### config.mk
export PLATFORM = ihp-sg13g2
export DESIGN_NAME = fetch_unit
export DESIGN_NICKNAME = d
export VERILOG_FILES = /design/src/rtl/fetch_pkg.sv /design/src/rtl/fetch_queue.sv /design/src/rtl/fetch_unit.sv
export SDC_FILE = /design/constraint.sdc
export NUM_CORES = 1
export LEC_CHECK = 0
export ABC_AREA = 0
export BUFFER_PORTS_ARGS = -buffer_cell sg13g2_buf_2
export CAP_MARGIN = 20
export CELL_PAD_IN_SITES_DETAIL_PLACEMENT = 1
export CELL_PAD_IN_SITES_GLOBAL_PLACEMENT = 2
export CORE_ASPECT_RATIO = 1.2
export CORE_MARGIN = 20
export CORE_UTILIZATION = 41
export CTS_BUF_LIST = sg13g2_buf_2
export CTS_CLUSTER_SIZE = 7
export DETAILED_ROUTE_END_ITERATION = 16
export MAX_ROUTING_LAYER = Metal4
export PLACE_DENSITY_LB_ADDON = 0.1
export SLEW_MARGIN = 0
export SYNTH_ARGS = -nofsm -noshare
export SYNTH_HDL_FRONTEND = slang
export SYNTH_SLANG_ARGS = --single-unit
### constraint.sdc
create_clock -name clk -period 1.7 [get_ports clk]
set_clock_uncertainty 0.1 [all_clocks]
set_input_delay 0.085 -clock clk [delete_from_list [all_inputs] [get_ports clk]]
set_output_delay 0.085 -clock clk [all_outputs]
set_load 0.1 [all_outputs]
### src/rtl/fetch_pkg.sv
// Shared types and constants for the instruction-fetch stage.
// Optional misaligned-redirect trap: FETCH_MISALIGN_TRAP_EN.
package fetch_pkg;
   localparam int XLEN = 64;
   localparam int ILEN = 32;
   localparam logic [ILEN-1:0] NOP_INSTR = 32'h0000_0013;

   typedef enum logic [1:0] {
      S_BOOT,
      S_RUN,
      S_FLUSH
   } fetch_state_e;

   typedef struct packed {
      logic [XLEN-1:0] pc;
      logic [ILEN-1:0] instr;
`ifdef FETCH_MISALIGN_TRAP_EN
      logic            misalign;
`endif
   } fetch_entry_t;
endpackage

### src/rtl/fetch_queue.sv
// Small synchronous FIFO of fetched entries with flush and occupancy count.
// Head entry is presented combinationally from storage.
module fetch_queue
   import fetch_pkg::*;
#(
   parameter int DEPTH = 2
) (
   input  logic                     clk,
   input  logic                     rst_n,
   input  logic                     push,
   input  fetch_entry_t             din,
   input  logic                     pop,
   input  logic                     flush,
   output fetch_entry_t             dout,
   output logic [$clog2(DEPTH):0]   count
);
   localparam int AW = $clog2(DEPTH);
   localparam int CW = AW + 1;

   fetch_entry_t   mem [DEPTH];
   logic [AW-1:0]  rd;
   logic [AW-1:0]  wr;
   logic           do_push;
   logic           do_pop;

   assign do_push = push && (count != CW'(DEPTH));
   assign do_pop  = pop && (count != '0);
   assign dout    = mem[rd];

   // Storage is cleared on reset so the outputs read zero afterwards.
   always_ff @(posedge clk or negedge rst_n) begin
      if (!rst_n) begin
         for (int i = 0; i < DEPTH; i++) mem[i] <= '0;
         rd    <= '0;
         wr    <= '0;
         count <= '0;
      end else if (flush) begin
         rd    <= '0;
         wr    <= '0;
         count <= '0;
      end else begin
         if (do_push) begin
            mem[wr] <= din;
            wr      <= wr + 1'b1;
         end
         if (do_pop) rd <= rd + 1'b1;
         count <= count + CW'(do_push) - CW'(do_pop);
      end
   end
endmodule

### src/rtl/fetch_unit.sv
// Fetch stage: owns the PC, issues to instruction memory, queues responses.
// Optional misaligned-redirect trap: FETCH_MISALIGN_TRAP_EN.
module fetch_unit
   import fetch_pkg::*;
#(
   parameter logic [XLEN-1:0] RESET_PC    = '0,
   parameter int              QUEUE_DEPTH = 2
) (
   input  logic            clk,
   input  logic            rst_n,
   output logic [XLEN-1:0] imem_addr,
   input  logic [ILEN-1:0] imem_instr,
   input  logic            redirect_valid,
   input  logic [XLEN-1:0] redirect_pc,
   output logic            out_valid,
   input  logic            out_ready,
   output logic [XLEN-1:0] out_pc,
   output logic [ILEN-1:0] out_instr
`ifdef FETCH_MISALIGN_TRAP_EN
   ,
   output logic            out_misalign
`endif
);
   localparam int CW = $clog2(QUEUE_DEPTH) + 1;
   localparam logic [CW:0] QD = (CW+1)'(QUEUE_DEPTH);

   fetch_state_e    state;
   fetch_state_e    state_nx;
   logic [XLEN-1:0] pc;
   logic [XLEN-1:0] req_pc;
   logic [XLEN-1:0] tgt_pc;
   logic            inflight;
   logic            deq;
   logic            issue;
   logic            capture;
   logic            push;
   logic            can_issue;
   logic [CW-1:0]   count;
   logic [CW:0]     occ;
   fetch_entry_t    push_d;
   fetch_entry_t    head;

   assign imem_addr = pc;
   assign out_valid = (count != '0);
   assign out_pc    = head.pc;
   assign out_instr = head.instr;
   assign deq       = out_valid && out_ready;

   // Credit: entries held plus the response in flight, minus this pop.
   assign occ     = {1'b0, count} + (CW+1)'(inflight) - (CW+1)'(deq);
   assign issue   = (state != S_BOOT) && !redirect_valid && can_issue
                    && (occ < QD);
   assign capture = inflight && (state == S_RUN) && !redirect_valid;

`ifdef FETCH_MISALIGN_TRAP_EN
   logic mis_pend;
   logic halt;

   assign tgt_pc       = redirect_pc;
   assign can_issue    = !halt;
   assign push         = capture || (mis_pend && !redirect_valid);
   assign out_misalign = head.misalign;

   // A misaligned target yields one trap entry, then fetch parks.
   always_ff @(posedge clk or negedge rst_n) begin
      if (!rst_n) begin
         mis_pend <= 1'b0;
         halt     <= 1'b0;
      end else if (redirect_valid) begin
         mis_pend <= (redirect_pc[1:0] != 2'b00);
         halt     <= (redirect_pc[1:0] != 2'b00);
      end else begin
         mis_pend <= 1'b0;
      end
   end
`else
   assign tgt_pc    = redirect_pc & ~64'h3;
   assign can_issue = 1'b1;
   assign push      = capture;
`endif

   always_comb begin
      push_d       = '0;
      push_d.pc    = req_pc;
      push_d.instr = imem_instr;
`ifdef FETCH_MISALIGN_TRAP_EN
      if (mis_pend) begin
         push_d.pc       = pc;
         push_d.instr    = NOP_INSTR;
         push_d.misalign = 1'b1;
      end
`endif
   end

   always_comb begin
      state_nx = state;
      unique case (state)
         S_BOOT:  state_nx = S_RUN;
         S_RUN:   state_nx = S_RUN;
         S_FLUSH: state_nx = S_RUN;
         default: state_nx = S_RUN;
      endcase
      if (redirect_valid) state_nx = S_FLUSH;
   end

   always_ff @(posedge clk or negedge rst_n) begin
      if (!rst_n) begin
         state    <= S_BOOT;
         pc       <= RESET_PC;
         req_pc   <= '0;
         inflight <= 1'b0;
      end else begin
         state    <= state_nx;
         inflight <= issue;
         if (redirect_valid) begin
            pc <= tgt_pc;
         end else if (issue) begin
            pc     <= pc + 64'd4;
            req_pc <= pc;
         end
      end
   end

   fetch_queue #(
      .DEPTH (QUEUE_DEPTH)
   ) u_queue (
      .clk   (clk),
      .rst_n (rst_n),
      .push  (push),
      .din   (push_d),
      .pop   (deq),
      .flush (redirect_valid),
      .dout  (head),
      .count (count)
   );
endmodule
Word-level counts from Yosys, hierarchy flattened
Cells that the tools add are included.

cells by class
  magnitude comparators = 4
  muxes and demuxes = 14
  $add $sub $neg = 7
  equality and inequality tests = 2
  reduce and logical (&&, ||, !) cells = 16
  bitwise logic cells = 3

operator list
  kind                     number
  $mux W96                 4
  $bwmux W192              1
  $mux W64                 2
  $demux W96 S1            1
  $add A64 B3 Y64 const B  1
  $reduce_bool A2 Y1       5
  $logic_and A1 B1 Y1      8
  $ge A2 B2 Y1 const B     2
  $mux W1                  4
  $mux W2                  2
  $not A1 Y2               2
  $reduce_and A2 Y1        2
  $add A2 B1 Y3            1
  $lt A3 B2 Y1 const B     1
  $sub A3 B1 Y3            1
  $add A1 B1 Y1 const B    2
  $add A2 B1 Y2            1
  $eq A2 B1 Y1 const B     1
  $lt A2 B1 Y1 const B     1
  $ne A2 B2 Y1 const B     1
  $sub A2 B1 Y2            1
  $logic_not A1 Y1         1
  $not A1 Y1               1

storage, ports and cells
  flip-flop bits (word level) = 327

Logic depth before layout (Yosys ltp)
Gate-level depths: netlist of the first run.

  depth after elaboration = 7
  gate-level depth with buffers = 10
  depth with buffers taken out = 6

Modules after synthesis
From an unflattened synthesis of the first run, not the netlist that was laid out.

unflattened totals
  cell total of the unflattened synthesis = 1120
  area total of the unflattened synthesis = 26836.6 um^2

by module, submodules not included
  module       instances  seq. area each (um^2)  cells an instance  area each (um^2)
  fetch_queue  1          9601.8                 542                15718.1
  fetch_unit   1          6221.6                 578                11118.5

Worst setup path after synthesis of the first run
OpenSTA, ideal clock, no wires.

  path kind = reg2reg
  start point = register pc[10] (netlist: imem_addr[10])
  end point = register pc[34] (netlist: imem_addr[34])
  path slack = -0.186 ns
  data required time = 1.471 ns
  data arrival time = 1.657 ns
  library setup time = 0.129 ns
  cell stages (with the launch flop) = 9
  cells stage by stage = dfrbpq_1 > buf_8 > nand4_1 > nor4_2 > nand4_1 > buf_4 > or4_1 > xor2_1 > o21ai_1

between the ends
  longest elaborated chain between the ends = 3

RTL lines
  element                 RTL line           RTL
  start, declared         fetch_unit.sv:29   logic [XLEN-1:0] pc;
  start signal, assigned  fetch_unit.sv:116  pc <= tgt_pc;
  start signal, assigned  fetch_unit.sv:118  pc <= pc + 64'd4;
  $add A64 B3 Y64         fetch_unit.sv:118
  $mux W64                fetch_unit.sv:117  end else if (issue) begin
  $mux W64                fetch_unit.sv:115  if (redirect_valid) begin

Every way passes these cells. The select of a mux whose other input is x is not followed.
A chain may end at the register's enable or synchronous reset.

Worst setup path in the final report of the first run
  start point = register pc[12] (netlist: imem_addr[12])
  end point = register pc[47] (netlist: imem_addr[47])

The elaborated chain is that of the path after synthesis.

==> key figures, run 1 <==
Synth
  • Synth Warn #: 1
  • Synthesized cell area: 0.02632 mm2
  • Mean Syn Cell Area: 23.35 um2
  • Largest cells by area after synthesis: dfrbpq_1, mux2_1, nand2_1, o21ai_1, xnor2_1
  • Yosys top cell area share: 59.38%
  • Cells after synthesis: 1127
  • Most common cell in the synthesized netlist: mux2_1
  • Sequential area share after synthesis: 59.38%
  • Main flop type after synthesis: dfrbpq_1
  • Most common library cells after synthesis: mux2_1, dfrbpq_1, nand2_1
  • Distinct cells, synth: 30
  • Synth area leader: dfrbpq_1
  • Synthesized flop and latch total: 319

Worst setup path
  • CP Class: reg2reg
  • RR Startpoint: imem_addr[12]
  • Critical path's top delay family: simple AND/OR/NAND/NOR gates
  • Reg2Reg Depth: 9
  • Startpoint Class: flop
  • Slowest stage cell, crit path: nand4_1
  • CP dominant cell by count: nand4_1
  • CP arrival: 1.97 ns
  • Crit path depth: 9
  • Setup crit end: imem_addr[47]
  • Max stage delay on crit path: 0.24 ns
  • Worst Setup End Kind: flop
  • Buf/Inv on CP: 3
  • CP required: 1.99 ns
  • Crit-path max FO: 7
  • Cell Chain, Critical Path: nand4_1 > buf_2 > nor4_2 > nand4_1 > buf_4 > buf_16 > or2_2 > xnor2_1 > o21ai_1
  • Critical path startpoint: imem_addr[12]
  • R2R setup slack: 0.01 ns
  • Critical R2R Capture: imem_addr[47]

Job
  • Max cap viols: 0

STA
  • Tmin final: 1.687 ns
  • Rel. slew slack: 84.71%
  • Slew Limit Fails: 0
  • Max Freq: 592.9 MHz
  • Final hold vios: 0
  • Tcrit/Tclk final: 99.22%
  • Worst slew pin tran: 0.3833 ns
  • Max-fanout violation count: 1
  • RSZ-0062 raised after global routing: true
  • Final setup vio count: 0

Routing
  • WL per Instance: 32.51 um
  • Post-route ant nets: 0
  • Post-route Metal2 wirelength: 33.57 mm
  • Vias per cell: 5.740
  • DRC viols: 0
  • Drt first pass iters: 4
  • Metal4 wire len: 363 um
  • 1st-iter DRT viols: 337
  • Routed WL: 60.90 mm
  • Metal3 Wirelength: 26.97 mm
  • DR vias: 10751

Cells and area
  • Layout cell share with drive strength beyond 1: 27.19%
  • Area Growth Syn to Fin: 36.50%
  • Design Area, Final: 0.03593 mm2
  • Fillers: 3671
  • Final Instance Count excl. Fillers: 1873
  • Nets: 1919
  • Final Core Density: 57.17%

Power and ir drop
  • Switching power total: 0.006190 W
  • Cell Int Power: 0.01523 W
  • Peak supply drop: 9.439 mV
  • Clock power share: 15.0%
  • Total power: 0.02142 W
  • P_leak: 1832 nW
  • Pwr per Cell Area: 596.3 mW/mm2
  • Combinational Power Share: 28.9%
  • Sw frac: 28.90%
  • Share of power burned in registers: 56.1%

Floorplan
  • Well Taps: 0
  • Die span in y: 317.5 um
  • Initial Util: 41.88%
  • I/O Pins: 261
  • Number of core rows: 72
  • Core Footprint: 0.06284 mm2
  • Die width: 271.3 um
  • Die Area: 0.08614 mm2

Clock network
  • CTS Sinks: 319
  • Worst-path clk slew: 0.06 ns
  • CTS Buf Count: 91
  • Htree depth: 4
  • Clk buf depth: 3
  • CTS Root Buffer Type: buf_2
  • Worst skew pair latency: 0.51 ns
  • TritonCTS clock tree: built

Outcome
  • Failing checks: fanout limit
  • Outcome: finished with violations

GRT
  • Global-route wire length before repair: 88.88 mm
  • Aggregate global routing overflow: 0
  • Vias in the first global route: 12066
  • Largest net degree at the start of global routing: 17
  • All-Layer GR Usage: 12.17%
  • Initial antenna violation count: 1

Place
  • Dpl cells: 1504
  • Post-Place Cell Area: 0.03074 mm2
  • Hpwl dp: 44.62 mm
  • Placer Congestion: 0.6522
  • PortBufs: 254

Hold path
  • Hold wc startpoint: redirect_pc[49]
  • Hold WC Path Type: in2reg
[registers in the layout, summed over array words and instances, names as in the netlist]
register	cells
state	2
inflight	1
imem_addr	62
u_queue.wr	1
u_queue.mem	188
req_pc	62
u_queue.count	2
u_queue.rd	1
[layout make-up]
type / count / area [um2] / share of cell area, %
Tie cell: 4 / 29.03 / 0.08081
Inverter: 23 / 125.2 / 0.3485
Clock inverter: 41 / 225.0 / 0.6263
Antenna cell: 1 / 5.443 / 0.01515
Multi-Input combinational cell: 701 / 9898 / 27.55
Timing Repair Buffer: 679 / 8996 / 25.04
Sequential cell: 319 / 15690 / 43.69
Clock buffer: 105 / 952.6 / 2.652
[worst reg2reg max path: stages, from the launching register on]
cell	delay [ns]
dfrbpq_2	0.20
nand4_1	0.12
buf_2	0.12
nor4_2	0.18
nand4_1	0.24
buf_4	0.17
buf_16	0.09
or2_2	0.16
xnor2_1	0.11
o21ai_1	0.08
[metal layers]
metal   GRT usage (%)  share of wire [%]  vias to the layer above
Metal3          14.29                 44                       35
Metal5              -                  0                        -
Metal1              -                  -                     5635
Metal4         0.1331               0.60                        0
Metal2          21.56                 55                     5081
[kinds of logic after synthesis]
group                     after synthesis  synth area share, %
other                                   1              0.02758
AOI/OAI and AO/OA                      84                2.943
and+or+nand+nor                       226                8.080
DFF                                   319                59.38
buffers and inverters                 106                3.413
xor gates and xnor gates               58                3.199
muxes                                 333                22.96
[power by group through the flow]
stage / sequential (W) / combinational [W] / clock [W]
final: 0.0120 / 0.00619 / 0.00321
after CTS: 0.0120 / 0.00598 / 0.00325
after global routing: 0.0121 / 0.00645 / 0.00362
after global placement: 0.0122 / 0.00571 / 0
after floorplan: 0.0125 / 0.00344 / 0
after detailed placement: 0.0122 / 0.00573 / 0
[per-stage QoR]
| step | setup slack [ns] | hold slack (ns) | TNS [ns] |
|---|---|---|---|
| 2_1_floorplan | 0.007190 | 0.01723 | 0 |
| 3_3_place_gp | -0.03113 | 0.1527 | -0.09407 |
| 3_5_place_dp | -0.08002 | 0.1540 | -0.7120 |
| 4_1_cts | 0.001072 | 0.0009343 | 0 |
| 5_1_grt | -0.07191 | -0.002695 | -0.4248 |
| 6_report | 0.01329 | 0.07655 | 0 |
[how the worst min path moves through the flow]
stage	to	depth (start not counted)
2_1_floorplan	state[1]	0
3_3_place_gp	imem_addr[16]	3
3_5_place_dp	imem_addr[16]	3
4_1_cts	imem_addr[28]	4
5_1_grt	imem_addr[49]	4
6_report	imem_addr[49]	4
[placed cells by master, fill, tap and decap left out, types with 2 or more instances in the layout]
master	synthesis	final
buf_2	19	320
a21oi_1	5	5
xor2_1	16	16
buf_16	0	28
inv_1	23	63
nor4_1	10	5
dlygate4sd3_1	0	197
xnor2_1	42	42
nand2b_1	4	4
nor2b_1	8	8
nor4_2	12	17
nand2_1	92	91
mux2_2	0	5
mux2_1	333	328
and2_1	5	5
nand4_1	23	23
buf_8	3	22
nand3_1	17	17
o21ai_1	72	72
dfrbpq_2	0	37
a22oi_1	7	7
or4_1	2	2
nor2_1	21	21
buf_4	12	64
nor3_1	16	10
tielo	1	4
buf_1	49	153
dfrbpq_1	319	282
or2_1	6	5
nor3_2	6	12
[what timing repair did]
| item | in CTS | in global routing |
|---|---|---|
| hold buffers | 138 | 59 |
| pin swaps | 5 | 27 |
| setup endpoints to repair | 83 | 130 |
| hold endpoints to repair | 142 | 85 |
| setup buffers | 7 | 18 |
| gates resized for setup | 24 | 79 |
Note: power is estimated with default switching activity, not from simulation.
==> inputs of run 2 (changes only) <==
==> constraint.sdc (replaced) <==
create_clock -name clk -period 1.7 [get_ports clk]
set_clock_uncertainty 0.1 [all_clocks]
set_input_delay 0.34 -clock clk [delete_from_list [all_inputs] [get_ports clk]]
set_output_delay 0.34 -clock clk [all_outputs]
set_load 0.1 [all_outputs]
==> run 2 against run 1 <==
The flow finishes with violations (fanout limit, setup timing). Core utilization up 1.4 points. Sequential share of layout area down 1.1 points. Count of clock-buffer cells in the layout up 8. Power up 6.0%. Setup slack worse by 0.069 ns. First-iteration DRC count up 2.7%. Critical path type is now reg2out. Largest power group unchanged.
==> key figures, run 2 (synthesized netlist as in run 1, its figures left out) <==
Outcome
  • Outcome: finished with violations
  • Failing checks: fanout limit, setup timing

Worst setup path
  • Cell Chain, Critical Path: buf_8 > buf_4 > mux2_2 > buf_16
  • R2R setup slack: 0.02 ns (about the same)
  • Max stage delay on crit path: 0.24 ns (about the same)
  • Slowest stage cell, crit path: dfrbpq_2
  • Critical path's top delay family: buffers and inverters
  • Buf/Inv on CP: 3 (unchanged)
  • RR Startpoint: imem_addr[12]
  • CP Class: reg2out
  • Reg2Reg Depth: 9 (unchanged)
  • Crit-path max FO: 8 (+1)
  • CP arrival: 1.32 ns (-0.65 ns)
  • Startpoint Class: flop
  • Critical R2R Capture: imem_addr[57]
  • CP required: 1.26 ns (-0.73 ns)
  • Worst Setup End Kind: output port

Power and ir drop
  • Peak supply drop: 5.878 mV (-38%)
  • P_leak: 1855 nW (+1.2%)
  • Pwr per Cell Area: 616.5 mW/mm2 (+3.4%)

Place
  • Hpwl dp: 45.01 mm (+0.89%)
  • Dpl cells: 1506 (+0.13%)
  • Placer Congestion: 0.6508 (-0.21%)
  • PortBufs: 254 (unchanged)
  • Place WS: -0.06881 ns (+0.01120 ns)

Floorplan
  • I/O Pins: 261 (unchanged)
  • Well Taps: 0 (unchanged)
  • Core Footprint: 0.06284 mm2 (unchanged)
  • Initial Util: 41.88% (unchanged)
  • Die span in y: 317.5 um (unchanged)
  • Die Area: 0.08614 mm2 (unchanged)
  • Number of core rows: 72 (unchanged)
  • Die width: 271.3 um (unchanged)

STA
  • Slew Limit Fails: 0 (unchanged)
  • WHS: 0.05870 ns (-0.01785 ns)
  • Rel. slew slack: 82.60% (-2.1 points)
  • Max Freq: 569.4 MHz (-4.0%)
  • Worst slew pin tran: 0.4362 ns (+0.05295 ns)
  • Final hold vios: 0 (unchanged)
  • Max-fanout violation count: 1 (unchanged)
  • Final setup vio count: 71 (+71)
  • Worst Setup Slack, final: -0.05610 ns (-0.06940 ns)
  • Tcrit/Tclk final: 103.3% (+4.1 points)
  • RSZ-0062 raised after global routing: true
  • Tmin final: 1.756 ns (+0.06940 ns)

Clock network
  • Htree depth: 4 (unchanged)
  • TritonCTS clock tree: built
  • Worst-path clk slew: 0.06 ns (about the same)
  • CTS Sinks: 319 (unchanged)
  • CTS Root Buffer Type: buf_2
  • Clk buf depth: 3 (unchanged)
  • Worst skew pair latency: 0.54 ns (+0.03 ns)
  • CTS Buf Count: 91 (unchanged)

Job
  • Max cap viols: 0 (unchanged)

Routing
  • Metal4 wire len: 843 um (+130%)
  • Vias per cell: 5.840 (+1.7%)
  • 1st-iter DRT viols: 346 (+2.7%)
  • Post-route Metal2 wirelength: 32.05 mm (-4.5%)
  • WL per Instance: 33.51 um (+3.1%)
  • Metal3 Wirelength: 26.68 mm (-1.0%)
  • DR vias: 10384 (-3.4%)
  • Post-route ant nets: 0 (unchanged)
  • DRC viols: 0 (unchanged)
  • Routed WL: 59.58 mm (-2.2%)
  • Drt first pass iters: 4 (unchanged)

GRT
  • Initial antenna violation count: 1 (unchanged)
  • Vias in the first global route: 12031 (-0.29%)
  • All-Layer GR Usage: 12.32% (+0.15 points)
  • Global-route wire length before repair: 89.16 mm (+0.32%)
  • Largest net degree at the start of global routing: 17 (unchanged)
  • Aggregate global routing overflow: 0 (unchanged)

Hold path
  • Hold WC Path Type: in2async

Cells and area
  • Max FFs per register: 188 (unchanged)
  • Layout cell share with drive strength beyond 1: 35.73% (+8.5 points)
  • Biggest register: u_queue.mem
  • Commonest non-fill, non-tap cell in the layout: buf_2
  • Final Instance Count excl. Fillers: 1778 (-5.1%)
  • Area Growth Syn to Fin: 39.94%
  • Nets: 1828 (-4.7%)
  • Final Core Density: 58.61% (+1.4 points)
  • Fillers: 3496 (-4.8%)
  • Most frequent cells in the layout: buf_2, dfrbpq_1, mux2_1
run 2: cell count changes in the layout (fill, tap and decap cells not counted), sizes merged:
cell,previous run,this run
buf,587,607
dlygate4sd3,197,94
inv,64,52
run 2: how the worst max path moves through the flow:
stage / from / endpoint / slack (ns) / cells past startpoint
after floorplan: imem_addr[30] / imem_addr[52] / 0.007 / 8
after global placement: imem_addr[16] / imem_addr[61] / -0.04 / 9
after detailed placement: imem_addr[16] / imem_addr[61] / -0.07 / 9
after CTS: u_queue.rd / out_pc[55] / -0.11 / 4
after global routing: u_queue.rd / out_instr[4] / -0.21 / 5
final: u_queue.rd / out_pc[55] / -0.06 / 4
run 2: where the power goes:
group	internal, W	switching, W	total (W)
Combinational	0.00345	0.00397	0.00742
Clock	0.00135	0.00193	0.00327
Sequential	0.0115	0.000459	0.0120
Total	0.0163	0.00635	0.0227
run 2: layer usage:
layer	share of wire [%]	track usage, %	up-vias
Metal1	-	-	5431
Metal4	1.4	0.1134	0
Metal3	45	14.48	56
Metal5	0	-	-
Metal2	54	21.82	4897
run 2: timing repair:
item | in CTS | in global routing
setup endpoints to repair | 98 | 137
hold endpoints to repair | 126 | 0
setup buffers | 8 | 29
gates resized for setup | 149 | 62
hold buffers | 94 | 0
pin swaps | 4 | 46
run 2: stage by stage:
step | setup TNS (ns) | power (W) | area, um2
floorplan | 0 | 0.01593 | 26410
global placement | -0.5191 | 0.01906 | 32610
detailed placement | -0.5046 | 0.01914 | 32610
CTS | -5.841 | 0.02275 | 36120
global route | -17.38 | 0.02346 | 36830
finish | -2.039 | 0.02270 | 36830
run 2: cell type report:
cell class                 count  area, um2  share of cell area, %
multi-input combinational    701      10080                  27.36
timing repair buffer         588       9712                  26.37
clock buffer                 113       1025                  2.784
tie                            4      29.03                0.07883
inverter                      23      125.2                 0.3399
clock inverter                29      161.5                 0.4385
sequential                   319      15690                  42.62
antenna                        1      5.443                0.01478
